===== src/rtl/ucaspian_host_rx.sv =====
// Host-side decoder for the uCaspian TX byte stream: turns ACK/TIME/METRIC/FIRE
// response packets into one handshaked event each, with protocol-error detection.
module ucaspian_host_rx #(
  parameter int unsigned TIMEOUT_CYCLES = 1024,
  parameter int unsigned CNT_W          = 16
) (
  input  logic             clk,
  input  logic             reset_n,
  input  logic [7:0]       rx_data,
  input  logic             rx_vld,
  output logic             rx_rdy,
  output logic [2:0]       ev_type,
  output logic [7:0]       ev_addr,
  output logic [7:0]       ev_value,
  output logic [31:0]      ev_time,
  output logic             ev_vld,
  input  logic             ev_rdy,
  output logic             proto_err,
  output logic [CNT_W-1:0] fire_count,
  output logic [CNT_W-1:0] err_count
);

  localparam int unsigned TMO_W = $clog2(TIMEOUT_CYCLES);

  typedef enum logic [1:0] {S_IDLE, S_PAYLOAD, S_EMIT} state_t;
  typedef enum logic [2:0] {EV_ACK = 3'd0, EV_TIME = 3'd1, EV_METRIC = 3'd2, EV_FIRE = 3'd3} ev_t;

  state_t           state_q, state_d;
  ev_t              hdr_q, hdr_d;
  ev_t              ev_type_q, ev_type_d;
  logic [2:0]       rem_q, rem_d;
  logic [31:0]      sh_q, sh_d;
  logic [TMO_W-1:0] tmo_q, tmo_d;
  logic             rdy_q, rdy_d;
  logic [7:0]       ev_addr_q, ev_addr_d;
  logic [7:0]       ev_value_q, ev_value_d;
  logic [31:0]      ev_time_q, ev_time_d;
  logic             ev_vld_q, ev_vld_d;
  logic             err_q, err_d;
  logic [CNT_W-1:0] fire_q, fire_d;
  logic [CNT_W-1:0] errc_q, errc_d;
  logic [31:0]      time_q, time_d;

  logic             xfer;
  logic [31:0]      sh_nxt;

  assign xfer   = rx_vld & rdy_q;
  assign sh_nxt = {sh_q[23:0], rx_data};

  always_comb begin
    state_d    = state_q;
    hdr_d      = hdr_q;
    ev_type_d  = ev_type_q;
    rem_d      = rem_q;
    sh_d       = sh_q;
    tmo_d      = tmo_q;
    rdy_d      = rdy_q;
    ev_addr_d  = ev_addr_q;
    ev_value_d = ev_value_q;
    ev_time_d  = ev_time_q;
    ev_vld_d   = ev_vld_q;
    err_d      = 1'b0;
    fire_d     = fire_q;
    time_d     = time_q;

    case (state_q)
      S_IDLE: begin
        rdy_d = 1'b1;
        tmo_d = '0;
        if (xfer) begin
          sh_d = '0;
          case (rx_data)
            8'h01: begin
              state_d    = S_EMIT;
              rdy_d      = 1'b0;
              ev_vld_d   = 1'b1;
              ev_type_d  = EV_ACK;
              ev_addr_d  = '0;
              ev_value_d = '0;
              ev_time_d  = '0;
            end
            8'h02: begin
              state_d = S_PAYLOAD;
              hdr_d   = EV_TIME;
              rem_d   = 3'd4;
            end
            8'h03: begin
              state_d = S_PAYLOAD;
              hdr_d   = EV_METRIC;
              rem_d   = 3'd2;
            end
            8'h04: begin
              state_d = S_PAYLOAD;
              hdr_d   = EV_FIRE;
              rem_d   = 3'd1;
            end
            default: err_d = 1'b1;
          endcase
        end
      end

      S_PAYLOAD: begin
        if (xfer) begin
          sh_d  = sh_nxt;
          tmo_d = '0;
          rem_d = rem_q - 3'd1;
          if (rem_q == 3'd1) begin
            // Fields are built from sh_nxt so the event is ready the cycle after the last byte.
            state_d    = S_EMIT;
            rdy_d      = 1'b0;
            ev_vld_d   = 1'b1;
            ev_type_d  = hdr_q;
            ev_addr_d  = '0;
            ev_value_d = '0;
            ev_time_d  = '0;
            case (hdr_q)
              EV_TIME: begin
                ev_time_d = sh_nxt;
                time_d    = sh_nxt;
              end
              EV_METRIC: begin
                ev_addr_d  = sh_nxt[15:8];
                ev_value_d = sh_nxt[7:0];
              end
              EV_FIRE: begin
                ev_addr_d = sh_nxt[7:0];
                ev_time_d = time_q;
              end
              default: ;
            endcase
          end
        end else if (tmo_q == TMO_W'(TIMEOUT_CYCLES - 1)) begin
          state_d = S_IDLE;
          tmo_d   = '0;
          err_d   = 1'b1;
        end else begin
          tmo_d = tmo_q + 1'b1;
        end
      end

      S_EMIT: begin
        if (ev_rdy) begin
          state_d    = S_IDLE;
          rdy_d      = 1'b1;
          ev_vld_d   = 1'b0;
          ev_type_d  = EV_ACK;
          ev_addr_d  = '0;
          ev_value_d = '0;
          ev_time_d  = '0;
          if (ev_type_q == EV_FIRE && fire_q != '1) fire_d = fire_q + 1'b1;
        end
      end

      default: state_d = S_IDLE;
    endcase

    errc_d = errc_q;
    if (err_d && errc_q != '1) errc_d = errc_q + 1'b1;
  end

  always_ff @(posedge clk or negedge reset_n) begin
    if (!reset_n) begin
      state_q    <= S_IDLE;
      hdr_q      <= EV_ACK;
      ev_type_q  <= EV_ACK;
      rem_q      <= '0;
      sh_q       <= '0;
      tmo_q      <= '0;
      rdy_q      <= 1'b0;
      ev_addr_q  <= '0;
      ev_value_q <= '0;
      ev_time_q  <= '0;
      ev_vld_q   <= 1'b0;
      err_q      <= 1'b0;
      fire_q     <= '0;
      errc_q     <= '0;
      time_q     <= '0;
    end else begin
      state_q    <= state_d;
      hdr_q      <= hdr_d;
      ev_type_q  <= ev_type_d;
      rem_q      <= rem_d;
      sh_q       <= sh_d;
      tmo_q      <= tmo_d;
      rdy_q      <= rdy_d;
      ev_addr_q  <= ev_addr_d;
      ev_value_q <= ev_value_d;
      ev_time_q  <= ev_time_d;
      ev_vld_q   <= ev_vld_d;
      err_q      <= err_d;
      fire_q     <= fire_d;
      errc_q     <= errc_d;
      time_q     <= time_d;
    end
  end

  assign rx_rdy     = rdy_q;
  assign ev_type    = ev_type_q;
  assign ev_addr    = ev_addr_q;
  assign ev_value   = ev_value_q;
  assign ev_time    = ev_time_q;
  assign ev_vld     = ev_vld_q;
  assign proto_err  = err_q;
  assign fire_count = fire_q;
  assign err_count  = errc_q;

endmodule


===== config.mk =====
export PLATFORM = ihp-sg13g2
export DESIGN_NAME = ucaspian_host_rx
export DESIGN_NICKNAME = d
export VERILOG_FILES = /design/src/rtl/ucaspian_host_rx.sv
export SDC_FILE = /design/constraint.sdc
export NUM_CORES = 1
export LEC_CHECK = 0
export BUFFER_PORTS_ARGS = -buffer_cell sg13g2_buf_2
export CELL_PAD_IN_SITES_DETAIL_PLACEMENT = 0
export CELL_PAD_IN_SITES_GLOBAL_PLACEMENT = 1
export CORE_MARGIN = 20
export CORE_UTILIZATION = 47
export DETAILED_ROUTE_END_ITERATION = 10
export PLACE_DENSITY_LB_ADDON = 0.1
export SYNTH_ARGS = -nofsm -noshare
export SYNTH_HDL_FRONTEND = slang
export SYNTH_SLANG_ARGS = --single-unit

===== constraint.sdc =====
create_clock -name clk -period 1.83 [get_ports clk]
set_input_delay 0.366 -clock clk [delete_from_list [all_inputs] [get_ports clk]]
set_output_delay 0.366 -clock clk [all_outputs]
set_load 0.005 [all_outputs]

Word level (Yosys, flattened, before mapping). Cells that the tools add are included.

Register bits: 160. Bits of input ports: 12.

$add $sub $neg: 4. Equality and inequality tests: 23. Mux-type cells: 59. Bitwise logic cells: 1. Reduce and logical (&&, ||, !) cells: 16.

Operators by type and width (count): 32-bit two-way mux (5); 32-bit case mux with 3 select lines (1); 8-bit two-way mux (8); 32-bit case mux with 2 select lines (1); 24-bit two-way mux (2); 24-bit case mux with 2 select lines (1); 8-bit case mux with 3 select lines (2); 16-bit by 1-bit adder with 16-bit output (second input constant) (2); 16-bit != test (second input constant) (2); 3-bit case mux with 3 select lines (3); 3-bit two-way mux (7); 10-bit two-way mux (2); 10-bit case mux with 2 select lines (1); 8-bit by 2-bit == test with 1-bit output (second input constant) (2); 8-bit case mux with 2 select lines (1); 1-bit two-way mux (14); 4-bit AND reduction (3); 10-bit by 1-bit adder with 10-bit output (second input constant) (1); 10-bit == test (second input constant) (1); 2-bit two-way mux (5); 2-bit != test (second input constant) (5); 3-bit by 2-bit == test with 1-bit output (second input constant) (3); 3-bit != test (second input constant) (3); 3-bit AND reduction (3); other kinds (21) (25).

Depth between registers and ports, before layout. Gate-level depths: netlist of run 1.

Depth after elaboration: 6. Gate-level depth with buffers: 10. Mapped depth without buffers: 5.

Worst setup path after synthesis of run 1. No wires, ideal clock.

Kind: input to register. Start point: in rx_data[5]. End point: reg ev_addr_q[2], in the netlist ev_addr[2]. Setup time: 126 ps. Data arrival time: 1335 ps. Data required time: 1704 ps. Path slack: 369 ps. Stages: 9. Cells stage by stage: buf_8 nor4_2 nand4_1 a22oi_1 buf_4 buf_16 buf_16 nand3_1 o21ai_1.

Cells in the longest elaborated chain, start to end: 3.

RTL lines: from (decl) (line 9) `input logic [7:0] rx_data,`; 8-bit by 1-bit == test with 1-bit output (line 72) `case (rx_data)`; 2-bit != test (no line); 6-bit AND reduction (no line); to (signal assigned) (line 186) `ev_addr_q <= ev_addr_d;`; to (decl) (line 35) `logic [7:0] ev_addr_q, ev_addr_d;`.

Every way passes these cells. A chain may end at the register's enable or synchronous reset.

Worst setup path in the final report of run 1.
Start point: reg state_q[1]. End point: reg errc_q[9], in the netlist err_count[9].

Cells in the longest elaborated chain, start to end: 3.

RTL lines: from (decl) (line 28) `state_t state_q, state_d;`; from (signal assigned) (line 179) `state_q <= state_d;`; 2-bit by 1-bit == test with 1-bit output / 2-bit logical NOT (equally long branches) (line 66) `case (state_q)`; 1-bit case mux with 2 select lines (*) (line 66); 1-bit logical AND (*) (line 158) `if (err_d && errc_q != '1) errc_d = errc_q + 1'b1;`; to (signal assigned) (line 192) `errc_q <= errc_d;`; to (decl) (line 41) `logic [CNT_W-1:0] errc_q, errc_d;`.

Mark *: on every way between the ends. The rest lies on a longest branch, timed or not.

==> results.md, run 1 <==
CTS:
- At the later pin of the worst-skew pair, clock insertion delay measures 0.37 ns.
- The clock slew seen by the registers of the worst setup and hold paths is around 0.030 ns.
- Counting every sink on the clock net gives between 150 and 200.
- The depth of the CTS H-tree is 5.
- The longest clock path from root to sink contains 3 buffers.
- The cell chosen for the clock root is sg13g2_buf_8.
- The CTS tree is done.
- Buffers inserted during clock tree synthesis total 49.
- The post-CTS setup-driven buffer insertion count is 0.

Run status:
- The run finished, with violations left.
- The final reports fail on max-fanout violations.

Logic synthesis:
- After synthesis, the netlist uses 35 different library cells.
- The post-synth net total is between 700 and 800.
- The number of standard cells after synthesis is 734.
- The post-synth design cell area is between 0.01 and 0.015 mm².
- The sequential cell area fraction in the yosys report is 0.567.
- For this run, the number of Yosys warnings is 1.
- The most common flop cell mapped by yosys is sg13g2_dfrbpq_1.
- The count of state elements after synthesis is around 160.
- The synthesized area per cell is about 19 µm².

Worst hold path:
- In this run the worst hold path is classified as in2reg.
- The worst hold path begins at rx_data[5].
- The number of cells on the worst hold path is 3.
- The worst hold path endpoint is ev_value[5]$_DFFE_PN0P_.

STA:
- Of the available clock period, the critical path in the final layout requires 0.848.
- The worst pin sits at a relative slew slack of 0.826.
- The final critical path time including I/O delays and setup is 1.55 ns.
- The number of hold-slack violations in the final timing report is 0.
- Setup repair after global routing left no endpoint under its margin.
- The slew at the pin closest to its max-slew limit is about 0.44 ns.
- Across the routed clock network, the largest skew measured is approximately 0.0047 ns.
- The achievable frequency is 644 MHz.
- The number of max-fanout violations in the final report is 1.
- For the final routed database, the setup TNS stands at 0 ns.
- The max-slew violation count is 0.
- Setup violations remaining at the end of the flow were counted as 0.

Worst setup path:
- The count of buffering cells on the critical path with inverters included is 1.
- On the worst path, the slowest cell contributes a delay of around 0.30 ns.
- Measured in cells, the most critical reg-to-reg path has a length of 6.
- The cell with the largest stage delay on the worst path is sg13g2_nand3_1.
- The worst setup path is of the reg2reg kind.
- The startpoint identified for the worst register-to-register timing path is state_q[1]$_DFFE_PN0P_.
- STA puts the critical path data required time at around 2.1 ns.
- The sort of element at the start of the critical path is a flip-flop.
- The setup slack of the most critical reg-to-reg path is 0.28 ns.
- STA classifies the critical path endpoint as a flip-flop.
- The top fanout value on the critical path is 7.
- The worst register-to-register path ends at err_count[9]$_DFFE_PN0P_.
- For the worst setup path, the data arrival time is 1.79 ns.
- Among cell families on the critical path, the largest total delay comes from simple AND/OR/NAND/NOR gates.
- Traced cell by cell, the critical path runs through buf_1, nor2_1, nor2b_1, nand3_1, a221oi_1, xor2_1.

Die:
- The core area is 0.0283 mm².
- The area of the die is 0.0443 mm².
- The placement row count is 44.
- From bottom edge to top edge, the die measures 210 µm.
- The tap cell instance count is 0.
- For this configuration, the core starts out at a cell density of 0.483.
- The count of boundary I/O pins is 98.
- The die width is 210 µm.

Power and ir drop:
- For this design the ratio of total power to cell area is a little over 600 mW/mm².
- The switching part of the total is 0.171.
- Total power for the finished layout comes to ~9.9 mW.
- The static leakage is 864 nW.
- Of the total power, registers draw 0.546.
- The largest vdd supply drop is ~7.9 mV.
- The power share of the combinational group is 0.075.
- The switching power is 1.68 mW.
- Of the total power, the clock network draws 0.379.
- The internal portion of total power is 8.18 mW.

Layout:
- The layout overhead on the synthesized area is 17.5%.
- The leading cell type in the layout, fill and taps excluded is sg13g2_dfrbpq_1.
- Excluding fillers, the count of instances in the completed layout stands at approximately 920.
- The repair_antennas step left the layout with diodes totalling 0.
- The share of final-layout standard cells stronger than drive strength 1 is 0.183.
- The number of fill cells in the layout is between 1,500 and 2,000.
- The final net count is 930.
- In the layout the commonest cells are sg13g2_dfrbpq_1 (158), sg13g2_buf_2 (111), sg13g2_buf_1 (79).

Detailed routing:
- In the routed layout, each cell is associated on average with a via count of about 6.4.
- The routed wire length is around 26,000 µm.
- In this run the remaining antenna-violating nets after routing total 0.
- After detailed routing, the number of remaining DRC violations is 0.
- The detailed router's first-iteration violation count is 263.
- The count of TritonRoute iterations in the first routing pass is 4.
- The routed layout has approximately 6,000 vias.
- Dividing the detail-routed wire length by the instance count gives roughly 28 µm.

Place:
- The placed cell count is 867.
- Port buffering added 96 buffers.
- After legalization and detailed placement, the total HPWL measured between 15,000 and 20,000 µm.
- At the end of routability-driven placement, the weighted congestion stood at 0.531.

Global route:
- For this run, the total global-route usage over all layers was measured as 0.0769.
- The number of antenna violations at the first check in global routing is 0.
- The global-route wire length before repair is about 40,000 µm.
- The global-route congestion overflow total is 0.
- The number of global-route vias before repair is 6,115.
- Entering global routing, the biggest net connects 17 pins.

Run:
- Max-cap violations in this run came to 0.
-- through the flow --
stage / setup slack [ns] / hold slack (ns) / cell area [µm²] / util
final: 0.278 / 0.223 / 16000 / 0.567
after global routing: 0.149 / 0.218 / 16000 / 0.567
after CTS: 0.132 / 0.201 / 16000 / 0.567
after detailed placement: 0.0429 / 0.285 / 14500 / 0.513
after global placement: 0.135 / 0.282 / 14500 / 0.513
after floorplan: 0.369 / 0.272 / 13600 / -
-- worst reg2reg max path, stage delays in order (launching register included) --
cell and delay, ns:
sg13g2_dfrbpq_1 0.23, sg13g2_buf_1 0.13, sg13g2_nor2_1 0.15, sg13g2_nor2b_1 0.25, sg13g2_nand3_1 0.30, sg13g2_a221oi_1 0.23, sg13g2_xor2_1 0.14
-- worst max-delay path by stage --
| stage | from | end | slack, ns | cells after the start |
|---|---|---|---|---|
| after CTS | tmo_q[2]$_DFFE_PN0P_ | err_count[10]$_DFFE_PN0P_ | 0.13 | 5 |
| after global routing | state_q[1]$_DFFE_PN0P_ | err_count[9]$_DFFE_PN0P_ | 0.15 | 6 |
| after floorplan | rx_data[5] | ev_addr[2]$_DFFE_PN0P_ | 0.37 | 9 |
| after global placement | rx_data[5] | ev_time[5]$_DFFE_PN0P_ | 0.14 | 9 |
| after detailed placement | rx_data[4] | ev_time[7]$_DFFE_PN0P_ | 0.04 | 9 |
| final | state_q[1]$_DFFE_PN0P_ | err_count[9]$_DFFE_PN0P_ | 0.28 | 6 |
-- cell families after synthesis --
kind of cell              after synthesis  synth area share
and+or+nand+nor                       224             0.146
other                                   1          0.000532
DFF                                   158             0.567
buffers and inverters                 109            0.0762
AOI/OAI and AO/OA                     172             0.123
muxes                                  47            0.0625
xor gates and xnor gates               23            0.0245
-- metal layers --
metal   part of all wire  track usage  wire length, µm
Metal2              0.54        0.191            14000
Metal4             0.013            0              344
Metal3              0.44        0.124            11400
Metal5                 0            0                0
-- Yosys cell counts (3+ instances only) --
| master | number | area (µm²) |
|---|---|---|
| sg13g2_nor2_1 | 54 | 392 |
| sg13g2_and2_1 | 9 | 81.6 |
| sg13g2_and4_1 | 4 | 58.1 |
| sg13g2_o21ai_1 | 64 | 581 |
| sg13g2_buf_4 | 6 | 87.1 |
| sg13g2_nand3b_1 | 9 | 114 |
| sg13g2_xor2_1 | 10 | 145 |
| sg13g2_nor2b_1 | 5 | 45.4 |
| sg13g2_buf_2 | 4 | 36.3 |
| sg13g2_mux2_1 | 47 | 853 |
| sg13g2_a221oi_1 | 6 | 87.1 |
| sg13g2_a21oi_1 | 57 | 517 |
| sg13g2_nand3_1 | 52 | 472 |
| sg13g2_dfrbpq_1 | 158 | 7740 |
| sg13g2_buf_8 | 13 | 307 |
| sg13g2_nor3_1 | 10 | 90.7 |
| sg13g2_nand4_1 | 8 | 87.1 |
| sg13g2_a21o_1 | 6 | 76.2 |
| sg13g2_nor4_1 | 4 | 43.5 |
| sg13g2_a22oi_1 | 39 | 423 |
| sg13g2_buf_1 | 34 | 247 |
| sg13g2_or3_1 | 3 | 38.1 |
| sg13g2_inv_1 | 50 | 272 |
| sg13g2_nand2_1 | 47 | 341 |
| sg13g2_nand2b_1 | 9 | 81.6 |
| sg13g2_xnor2_1 | 13 | 189 |
-- sequential cells by signal, indices dropped and copies added, names as in the netlist, 3 cells and up --
signal,count
ev_time,32
time_q,32
sh_q,24
err_count,16
fire_count,16
tmo_q,10
ev_addr,8
ev_value,8
rem_q,3
-- what timing repair did --
item	CTS	global route
gates resized for setup	0	1
setup endpoints to repair	0	3
hold buffers	0	0
-- layout make-up --
cell class / count / area (µm²) / area share
sequential: 158 / 7740 / 0.483
tie: 1 / 7.26 / 0.000453
clock inverter: 2 / 10.9 / 0.000679
timing repair buffer: 192 / 1630 / 0.102
inverter: 50 / 272 / 0.0170
multi-input combinational: 466 / 4870 / 0.304
clock buffer: 49 / 1500 / 0.0938
-- power by group through the flow --
stage          registers [mW]  logic [mW]  clock network (mW)
2_1_floorplan            5.39       0.294                   0
3_3_place_gp             5.41       0.752                   0
3_5_place_dp             5.42       0.766                   0
4_1_cts                  5.39       0.768                3.77
5_1_grt                  5.42       0.839                3.94
6_report                 5.39       0.741                3.74
Power figures use the tool's default switching activity.
==> inputs of run 2 (changes only) <==
Clock period 1.83 ns to 1.5 ns, I/O delays scaled along.
==> results.md, run 2 (same netlist as run 1, synthesis figures left out) <==
Detailed routing:
- The Metal2 layer wirelength in the final routing is approximately 14,000 µm.
- The count of nets left with antenna violations once routing finished came out at 0.
- For this block, the via count after detailed routing is 5,885.
- The routed length per placed instance is roughly 27 µm.
- The routed wire length is 25,800 µm.
- The detailed router's first-iteration violation count is 259.
- The routed design uses 11,400 µm of Metal3 wire.
- The number of DRC violations after detailed routing is 0.
- The via density per instance is roughly 6.
- The count of TritonRoute iterations in the first routing pass is 4.
- Summed over all nets, wire length on Metal4 after detailed routing comes to approximately 300 µm.

Place:
- Summing all placed instances gives a cell area of ~0.015 mm².
- The post-DP HPWL is just under 20,000 µm.
- The port buffer count is 96.
- The congestion estimate from routability-driven global placement came to around 0.53.

STA:
- The worst max-slew margin expressed relative to the limit is 0.894.
- The max-slew violation count came to 0.
- The achievable frequency is around 710 MHz.
- The total setup violations reported at the end of the flow is 0.
- At the pin with the least slew margin, the transition time is 0.266 ns.
- The portion of the clock cycle consumed by the worst path in the final layout is 0.943.
- The number of max-fanout violations in the final report is 1.
- The final critical path time including I/O delays and setup is ~1.4 ns.
- The number of hold-slack violations in the final timing report came to 0.
- Final hold analysis gives a worst-case slack of ~0.23 ns.
- For the final database, setup skew stands at around 0.0031 ns.
- Adding up every negative setup slack in the final design gives 0 ns.

Power and ir drop:
- Power spread over the standard cell area amounts to just over 700 mW/mm².
- In this run the static leakage power is roughly 840 nW.
- The largest vdd supply drop is between 10 and 15 mV.

Die:
- The initial standard-cell utilization of the core is 0.483.
- The die width is between 200 and 250 µm.
- The die height is between 200 and 250 µm.
- The initialized floorplan defines 44 standard-cell rows.
- For this floorplan the total number of well-tap instances is 0.
- The core region is between 0.02 and 0.03 mm².
- 98 I/O pins were placed.
- The area of the die is approximately 0.044 mm².

CTS:
- The number of clock buffers added by TritonCTS is a little under 50.
- CTS saw between 150 and 200 sinks.
- The cell chosen for the clock root is sg13g2_buf_8.
- TritonCTS built the clock tree.
- The depth of the CTS H-tree is 5.
- The clock slew seen by the registers of the worst setup and hold paths is 0.02 ns.
- The number of buffers on the longest clock path is 3.
- The later-pin clock latency in the skew report is 0.36 ns.

Global route:
- The number of antenna violations at the first check in global routing is 0.
- The global-route congestion overflow total is 0.
- The global-route total usage across every layer is 0.0774.
- The global-route wire length before repair is just over 40,000 µm.
- The Metal3 global-route usage is 0.123.
- Entering global routing, the biggest net connects 17 pins.
- The number of global-route vias before repair is 6,161.
- The Metal2 track demand over resource is 0.194.
- In this run the most used layer during global routing was Metal2.
- The Metal4 capacity usage during global routing is 0.

Run status:
- The final reports fail on max-fanout violations.
- The flow ran to the end, but the final reports show violations.

Worst setup path:
- The top fanout value on the critical path is 8.
- The endpoint identified for the worst register-to-register timing path is time_q[28]$_DFFE_PN0P_.
- The critical path required time is about 1.7 ns.
- The worst setup path is of the reg2reg kind.
- Counting cells, the worst reg-to-reg path comes to 7.
- The worst setup path is launched from a flip-flop.
- STA classifies the critical path endpoint as a flip-flop.
- The setup slack of the most critical reg-to-reg path is about 0.085 ns.
- Data arrives at the worst endpoint at 1.66 ns.
- The origin of the critical flop-to-flop path is state_q[0]$_DFFE_PN0P_.

Layout:
- Of the cells placed in the final design, the portion with a size suffix greater than 1 is 0.200.
- The number of antenna repair diodes is 0.
- The layout has ~1,500 filler cells.
- The final net count is 966.
- The post-route standard cell area excluding fillers is 0.0165 mm².
- Across the whole layout, storage elements account for 0.00774 mm².
- The footprint of the multi-input gates is 0.00487 mm².
- The layout overhead on the synthesized area is 21.2%.
- The library cell used most frequently in the layout, excluding fill and tap cells, is sg13g2_dfrbpq_1.
- For this run, the share of the core covered by cells in the final layout is 0.585.
- In the layout the commonest cells are sg13g2_dfrbpq_1 (158), sg13g2_buf_2 (117), sg13g2_buf_1 (94).

Run:
- The tool flagged a number of max-cap violations equal to 0.

Worst hold path:
- The path class of the tightest hold or removal check is in2async.
-- run 2: changes by cell type in the layout (fill, tap and decap cells not counted), moves of 4 or more --
cell          before  now
sg13g2_buf_4       0    4
sg13g2_buf_1      79   94
sg13g2_buf_8      35   45
sg13g2_buf_2     111  117
-- run 2: layout make-up --
| class | count | share of cell area |
|---|---|---|
| clock buffers | 49 | 0.0910 |
| clock inverters | 2 | 0.000658 |
| inverters | 50 | 0.0165 |
| multi-input cells | 466 | 0.294 |
| flip-flops and latches | 158 | 0.468 |
| tie cells | 1 | 0.000439 |
| repair buffers | 228 | 0.129 |
-- run 2: metal layers --
layer	vias up	share of wire
Metal1	3116	-
Metal2	2713	0.55
Metal3	56	0.44
Metal4	0	0.012
Metal5	-	0
-- run 2: timing repair --
action                                  in CTS  in global routing
resized for setup                            1                  8
endpoints found under the setup margin       1                 54
hold buffers                                 0                  0
pin swaps                                    0                  2
setup buffers                                0                  6
-- run 2: critical path, cell delays in order, from the launching register on --
cell             delay, ns
sg13g2_dfrbpq_1       0.25
sg13g2_nor2b_2        0.23
sg13g2_nand2_2        0.11
sg13g2_nor2_2         0.08
sg13g2_and4_1         0.24
sg13g2_buf_8          0.13
sg13g2_buf_1          0.10
sg13g2_mux2_1         0.17
-- run 2: worst max-delay path by stage --
stage	start	endpoint	slack (ns)	depth (start not counted)
detailed placement	rx_data[5]	ev_value[4]$_DFFE_PN0P_	-0.12	9
floorplan	rx_data[5]	ev_addr[2]$_DFFE_PN0P_	0.10	9
global placement	rx_data[5]	ev_time[19]$_DFFE_PN0P_	-0.03	9
global route	state_q[1]$_DFFE_PN0P_	ev_time[25]$_DFFE_PN0P_	-0.02	7
CTS	state_q[0]$_DFFE_PN0P_	time_q[24]$_DFFE_PN0P_	0.02	7
finish	state_q[0]$_DFFE_PN0P_	time_q[28]$_DFFE_PN0P_	0.08	7
-- run 2: power breakdown --
group	internal [mW]	total, mW	switching [mW]
combinational	0.474	0.923	0.449
clock	3.16	4.54	1.38
sequential	6.36	6.57	0.212
total	9.99	12.0	2.04
-- run 2: metrics by stage --
stage,total power [mW],instances,worst slack [ns]
floorplan,6.94,734,0.105
global placement,7.53,897,-0.0303
detailed placement,7.57,897,-0.119
CTS,12.1,948,0.0234
global route,12.5,954,-0.0188
finish,12.0,954,0.0848
==> inputs of run 3 (changes only) <==
Settings changed: CORE_UTILIZATION 47 to 35, SETUP_SLACK_MARGIN from default to 0.05.
==> results.md, run 3 (same netlist as run 1, synthesis figures left out) <==
Die:
- The placement row count is between 50 and 60.
- The die width is 237 µm.
- For this configuration, the core starts out at a cell density of 0.359.
- The core area is approximately 0.038 mm².
- The tap cell instance count is 0.
- In this run the vertical extent of the chip is 237 µm.
- The count of boundary I/O pins is 98.
- The area of the die is ~0.056 mm².

Worst setup path:
- Walking the worst path, the cells encountered are nand3b_1, or4_1, a22oi_1, buf_8, buf_2, buf_1, o21ai_1.
- STA classifies the critical path endpoint as a flip-flop.
- On the worst path, the slowest cell contributes a delay of between 0.2 and 0.25 ns.
- In this run the critical register-to-register path is launched from state_q[1]$_DFFE_PN0P_.
- The number of buffers and inverters on the critical path is 3.
- The worst setup path is launched from a flip-flop.
- The endpoint identified for the worst register-to-register timing path is ev_addr[7]$_DFFE_PN0P_.
- Counting cells, the worst reg-to-reg path comes to 7.
- The data arrival time of the critical path is between 1.5 and 2 ns.
- The kind of cell with the highest combined delay along the critical path is simple AND/OR/NAND/NOR gates.
- The top fanout value on the critical path is 7.
- The setup slack of the most critical reg-to-reg path is 0.14 ns.
- The worst setup path is of the reg2reg kind.
- The cell with the largest stage delay on the worst path is sg13g2_dfrbpq_1.
- STA puts the critical path data required time at around 1.8 ns.

Detailed routing:
- The highest layer used for signal routing is Metal4.
- For this run, design rule violations remaining after detail routing come to 0.
- The via density per instance is ~6.
- The first TritonRoute pass finished after 4 iterations.
- The detailed router's first-iteration violation count is roughly 270.
- Summed over all nets, wire length on Metal3 after detailed routing comes to between 10,000 and 15,000 µm.
- The total via count after detailed routing is between 5,000 and 6,000.
- The routed length per placed instance is roughly 29 µm.
- For this block, the routed nets add up to approximately 28,000 µm of wire.
- The Metal2 layer wirelength in the final routing is roughly 14,000 µm.
- Once detail routing completed, the nets flagged for antenna violations numbered 0.
- After detailed routing, the Metal4 layer carries about 260 µm of wire.

Layout:
- For this run, the share of the core covered by cells in the final layout is 0.437.
- The library cell used most frequently in the layout, excluding fill and tap cells, is sg13g2_dfrbpq_1.
- The top cell types in the final layout, fill and taps aside, are sg13g2_dfrbpq_1 (157), sg13g2_buf_2 (115), sg13g2_buf_1 (104).
- The number of antenna repair diodes is 0.
- The layout has approximately 2,300 filler cells.
- The post-route standard cell area excluding fillers is 0.0166 mm².
- At the end of the flow, the number of nets in the layout was ~980.
- The count of cells in the finished layout, fillers not included, comes to 964.
- Relative to the synthesized area, the layout overhead comes to 21.7%.
- The share of final-layout standard cells stronger than drive strength 1 is 0.198.

Place:
- During placement, the flow inserted port buffers numbering 96.
- The wire-length estimate of the detail-placed layout is ~21,000 µm.
- After detailed placement, the total cell area comes to between 0.015 and 0.02 mm².
- At the end of routability-driven placement, the weighted congestion stood at about 0.52.
- Counting tap cells, the placed design contains a total of roughly 900 instances.

Run status:
- The final reports fail on max-fanout violations.
- The run finished, with violations left.

CTS:
- The depth of the CTS H-tree is 5.
- The total number of clock tree sinks is 158.
- The number of buffers added by the clock tree synthesis step is between 40 and 50.
- TritonCTS built the clock tree.
- In this run the deepest clock path goes through 3 buffers.
- The clock slew seen by the registers of the worst setup and hold paths is 0.03 ns.
- Clock tree synthesis selected as its root buffer the cell sg13g2_buf_8.
- The hold-fix buffer count after cts is 0.
- The clock reaches the later pin of the worst-skew pair after ~0.37 ns.

Run:
- The number of max-cap violations is 0.

Worst hold path:
- The number of cells on the worst hold path is 4.
- The classification of the worst-slack hold path is in2reg.
- The worst hold path endpoint is rx_rdy$_DFFE_PN0P_.
- The startpoint identified for the worst hold timing path is rx_vld.

STA:
- The max-slew violation count is 0.
- Timing would allow up to roughly 740 MHz.
- Setup violations remaining at the end of the flow were counted as 0.
- Headroom to the max-slew limit came out at 0.880.
- The slew at the pin closest to its max-slew limit is 0.300 ns.
- The portion of the clock cycle consumed by the worst path in the final layout is 0.904.
- The number of hold-slack violations in the final timing report is 0.
- The worst clock skew on the final layout is around 0.013 ns.
- The sum of negative setup slack is 0 ns.
- The number of max-fanout violations in the final report is 1.
- Setup repair after global routing could not meet its margin everywhere.
- The final critical path time including I/O delays and setup is 1.36 ns.

Global route:
- The global-route total usage across every layer is 0.0664.
- Entering global routing, the biggest net connects 17 pins.
- The number of global-route vias before repair came to 6,377.
- The number of antenna violations at the first check in global routing is 0.
- The global-route wire length before repair is 43,500 µm.
- Global routing finished with a remaining overflow of 0.

Power and ir drop:
- The analysis attributes to cell leakage a power of 1440 nW.
- The power density over cell area is ~730 mW/mm².
- The largest vdd supply drop is 13.5 mV.
- The design draws approximately 12 mW.
[run 3: metal layers]
metal,GRT usage,up-vias
Metal2,0.156,2700
Metal4,0,0
Metal3,0.114,53
Metal5,0,-
Metal1,-,3123
[run 3: repair_timing]
action / CTS / global route
setup endpoints to repair: 0 / 41
resized for setup: 0 / 8
endpoints found under the hold margin: 0 / 0
setup buffers: 0 / 2
[run 3: area by class of cell]
type / instances / area, µm² / share of cell area
Inverter: 50 / 272 / 0.0164
Timing Repair Buffer: 238 / 2200 / 0.133
Tie cell: 1 / 7.26 / 0.000437
Clock inverter: 2 / 10.9 / 0.000655
Clock buffer: 49 / 1500 / 0.0905
Multi-Input combinational cell: 466 / 4870 / 0.293
Sequential cell: 158 / 7740 / 0.466
[run 3: worst max-delay path by stage]
stage | from | to | slack (ns) | depth (start not counted)
6_report | state_q[1]$_DFFE_PN0P_ | ev_addr[7]$_DFFE_PN0P_ | 0.14 | 7
5_1_grt | tmo_q[4]$_DFFE_PN0P_ | err_count[10]$_DFFE_PN0P_ | 0.04 | 7
4_1_cts | err_count[3]$_DFFE_PN0P_ | err_count[10]$_DFFE_PN0P_ | 0.06 | 5
3_5_place_dp | rx_data[5] | ev_time[9]$_DFFE_PN0P_ | -0.1 | 8
3_3_place_gp | rx_data[5] | ev_time[1]$_DFFE_PN0P_ | -0.03 | 9
2_1_floorplan | rx_data[5] | ev_addr[2]$_DFFE_PN0P_ | 0.10 | 9
[run 3: stage by stage]
stage | hold WS (ns) | setup slack [ns]
floorplan | 0.272 | 0.105
global placement | 0.281 | -0.0285
detailed placement | 0.291 | -0.0963
CTS | 0.231 | 0.0623
global route | 0.246 | 0.0380
finish | 0.251 | 0.144
[run 3: worst reg2reg max path: stages (launching register included)]
cell and delay [ns]:
sg13g2_dfrbpq_1 0.23, sg13g2_nand3b_1 0.20, sg13g2_or4_1 0.21, sg13g2_a22oi_1 0.11
sg13g2_buf_8 0.12, sg13g2_buf_2 0.12, sg13g2_buf_1 0.16, sg13g2_o21ai_1 0.08
[run 3: where the power goes]
part / switching, mW / internal, mW
combinational: 0.456 / 0.479
sequential: 0.214 / 6.36
clock: 1.41 / 3.16
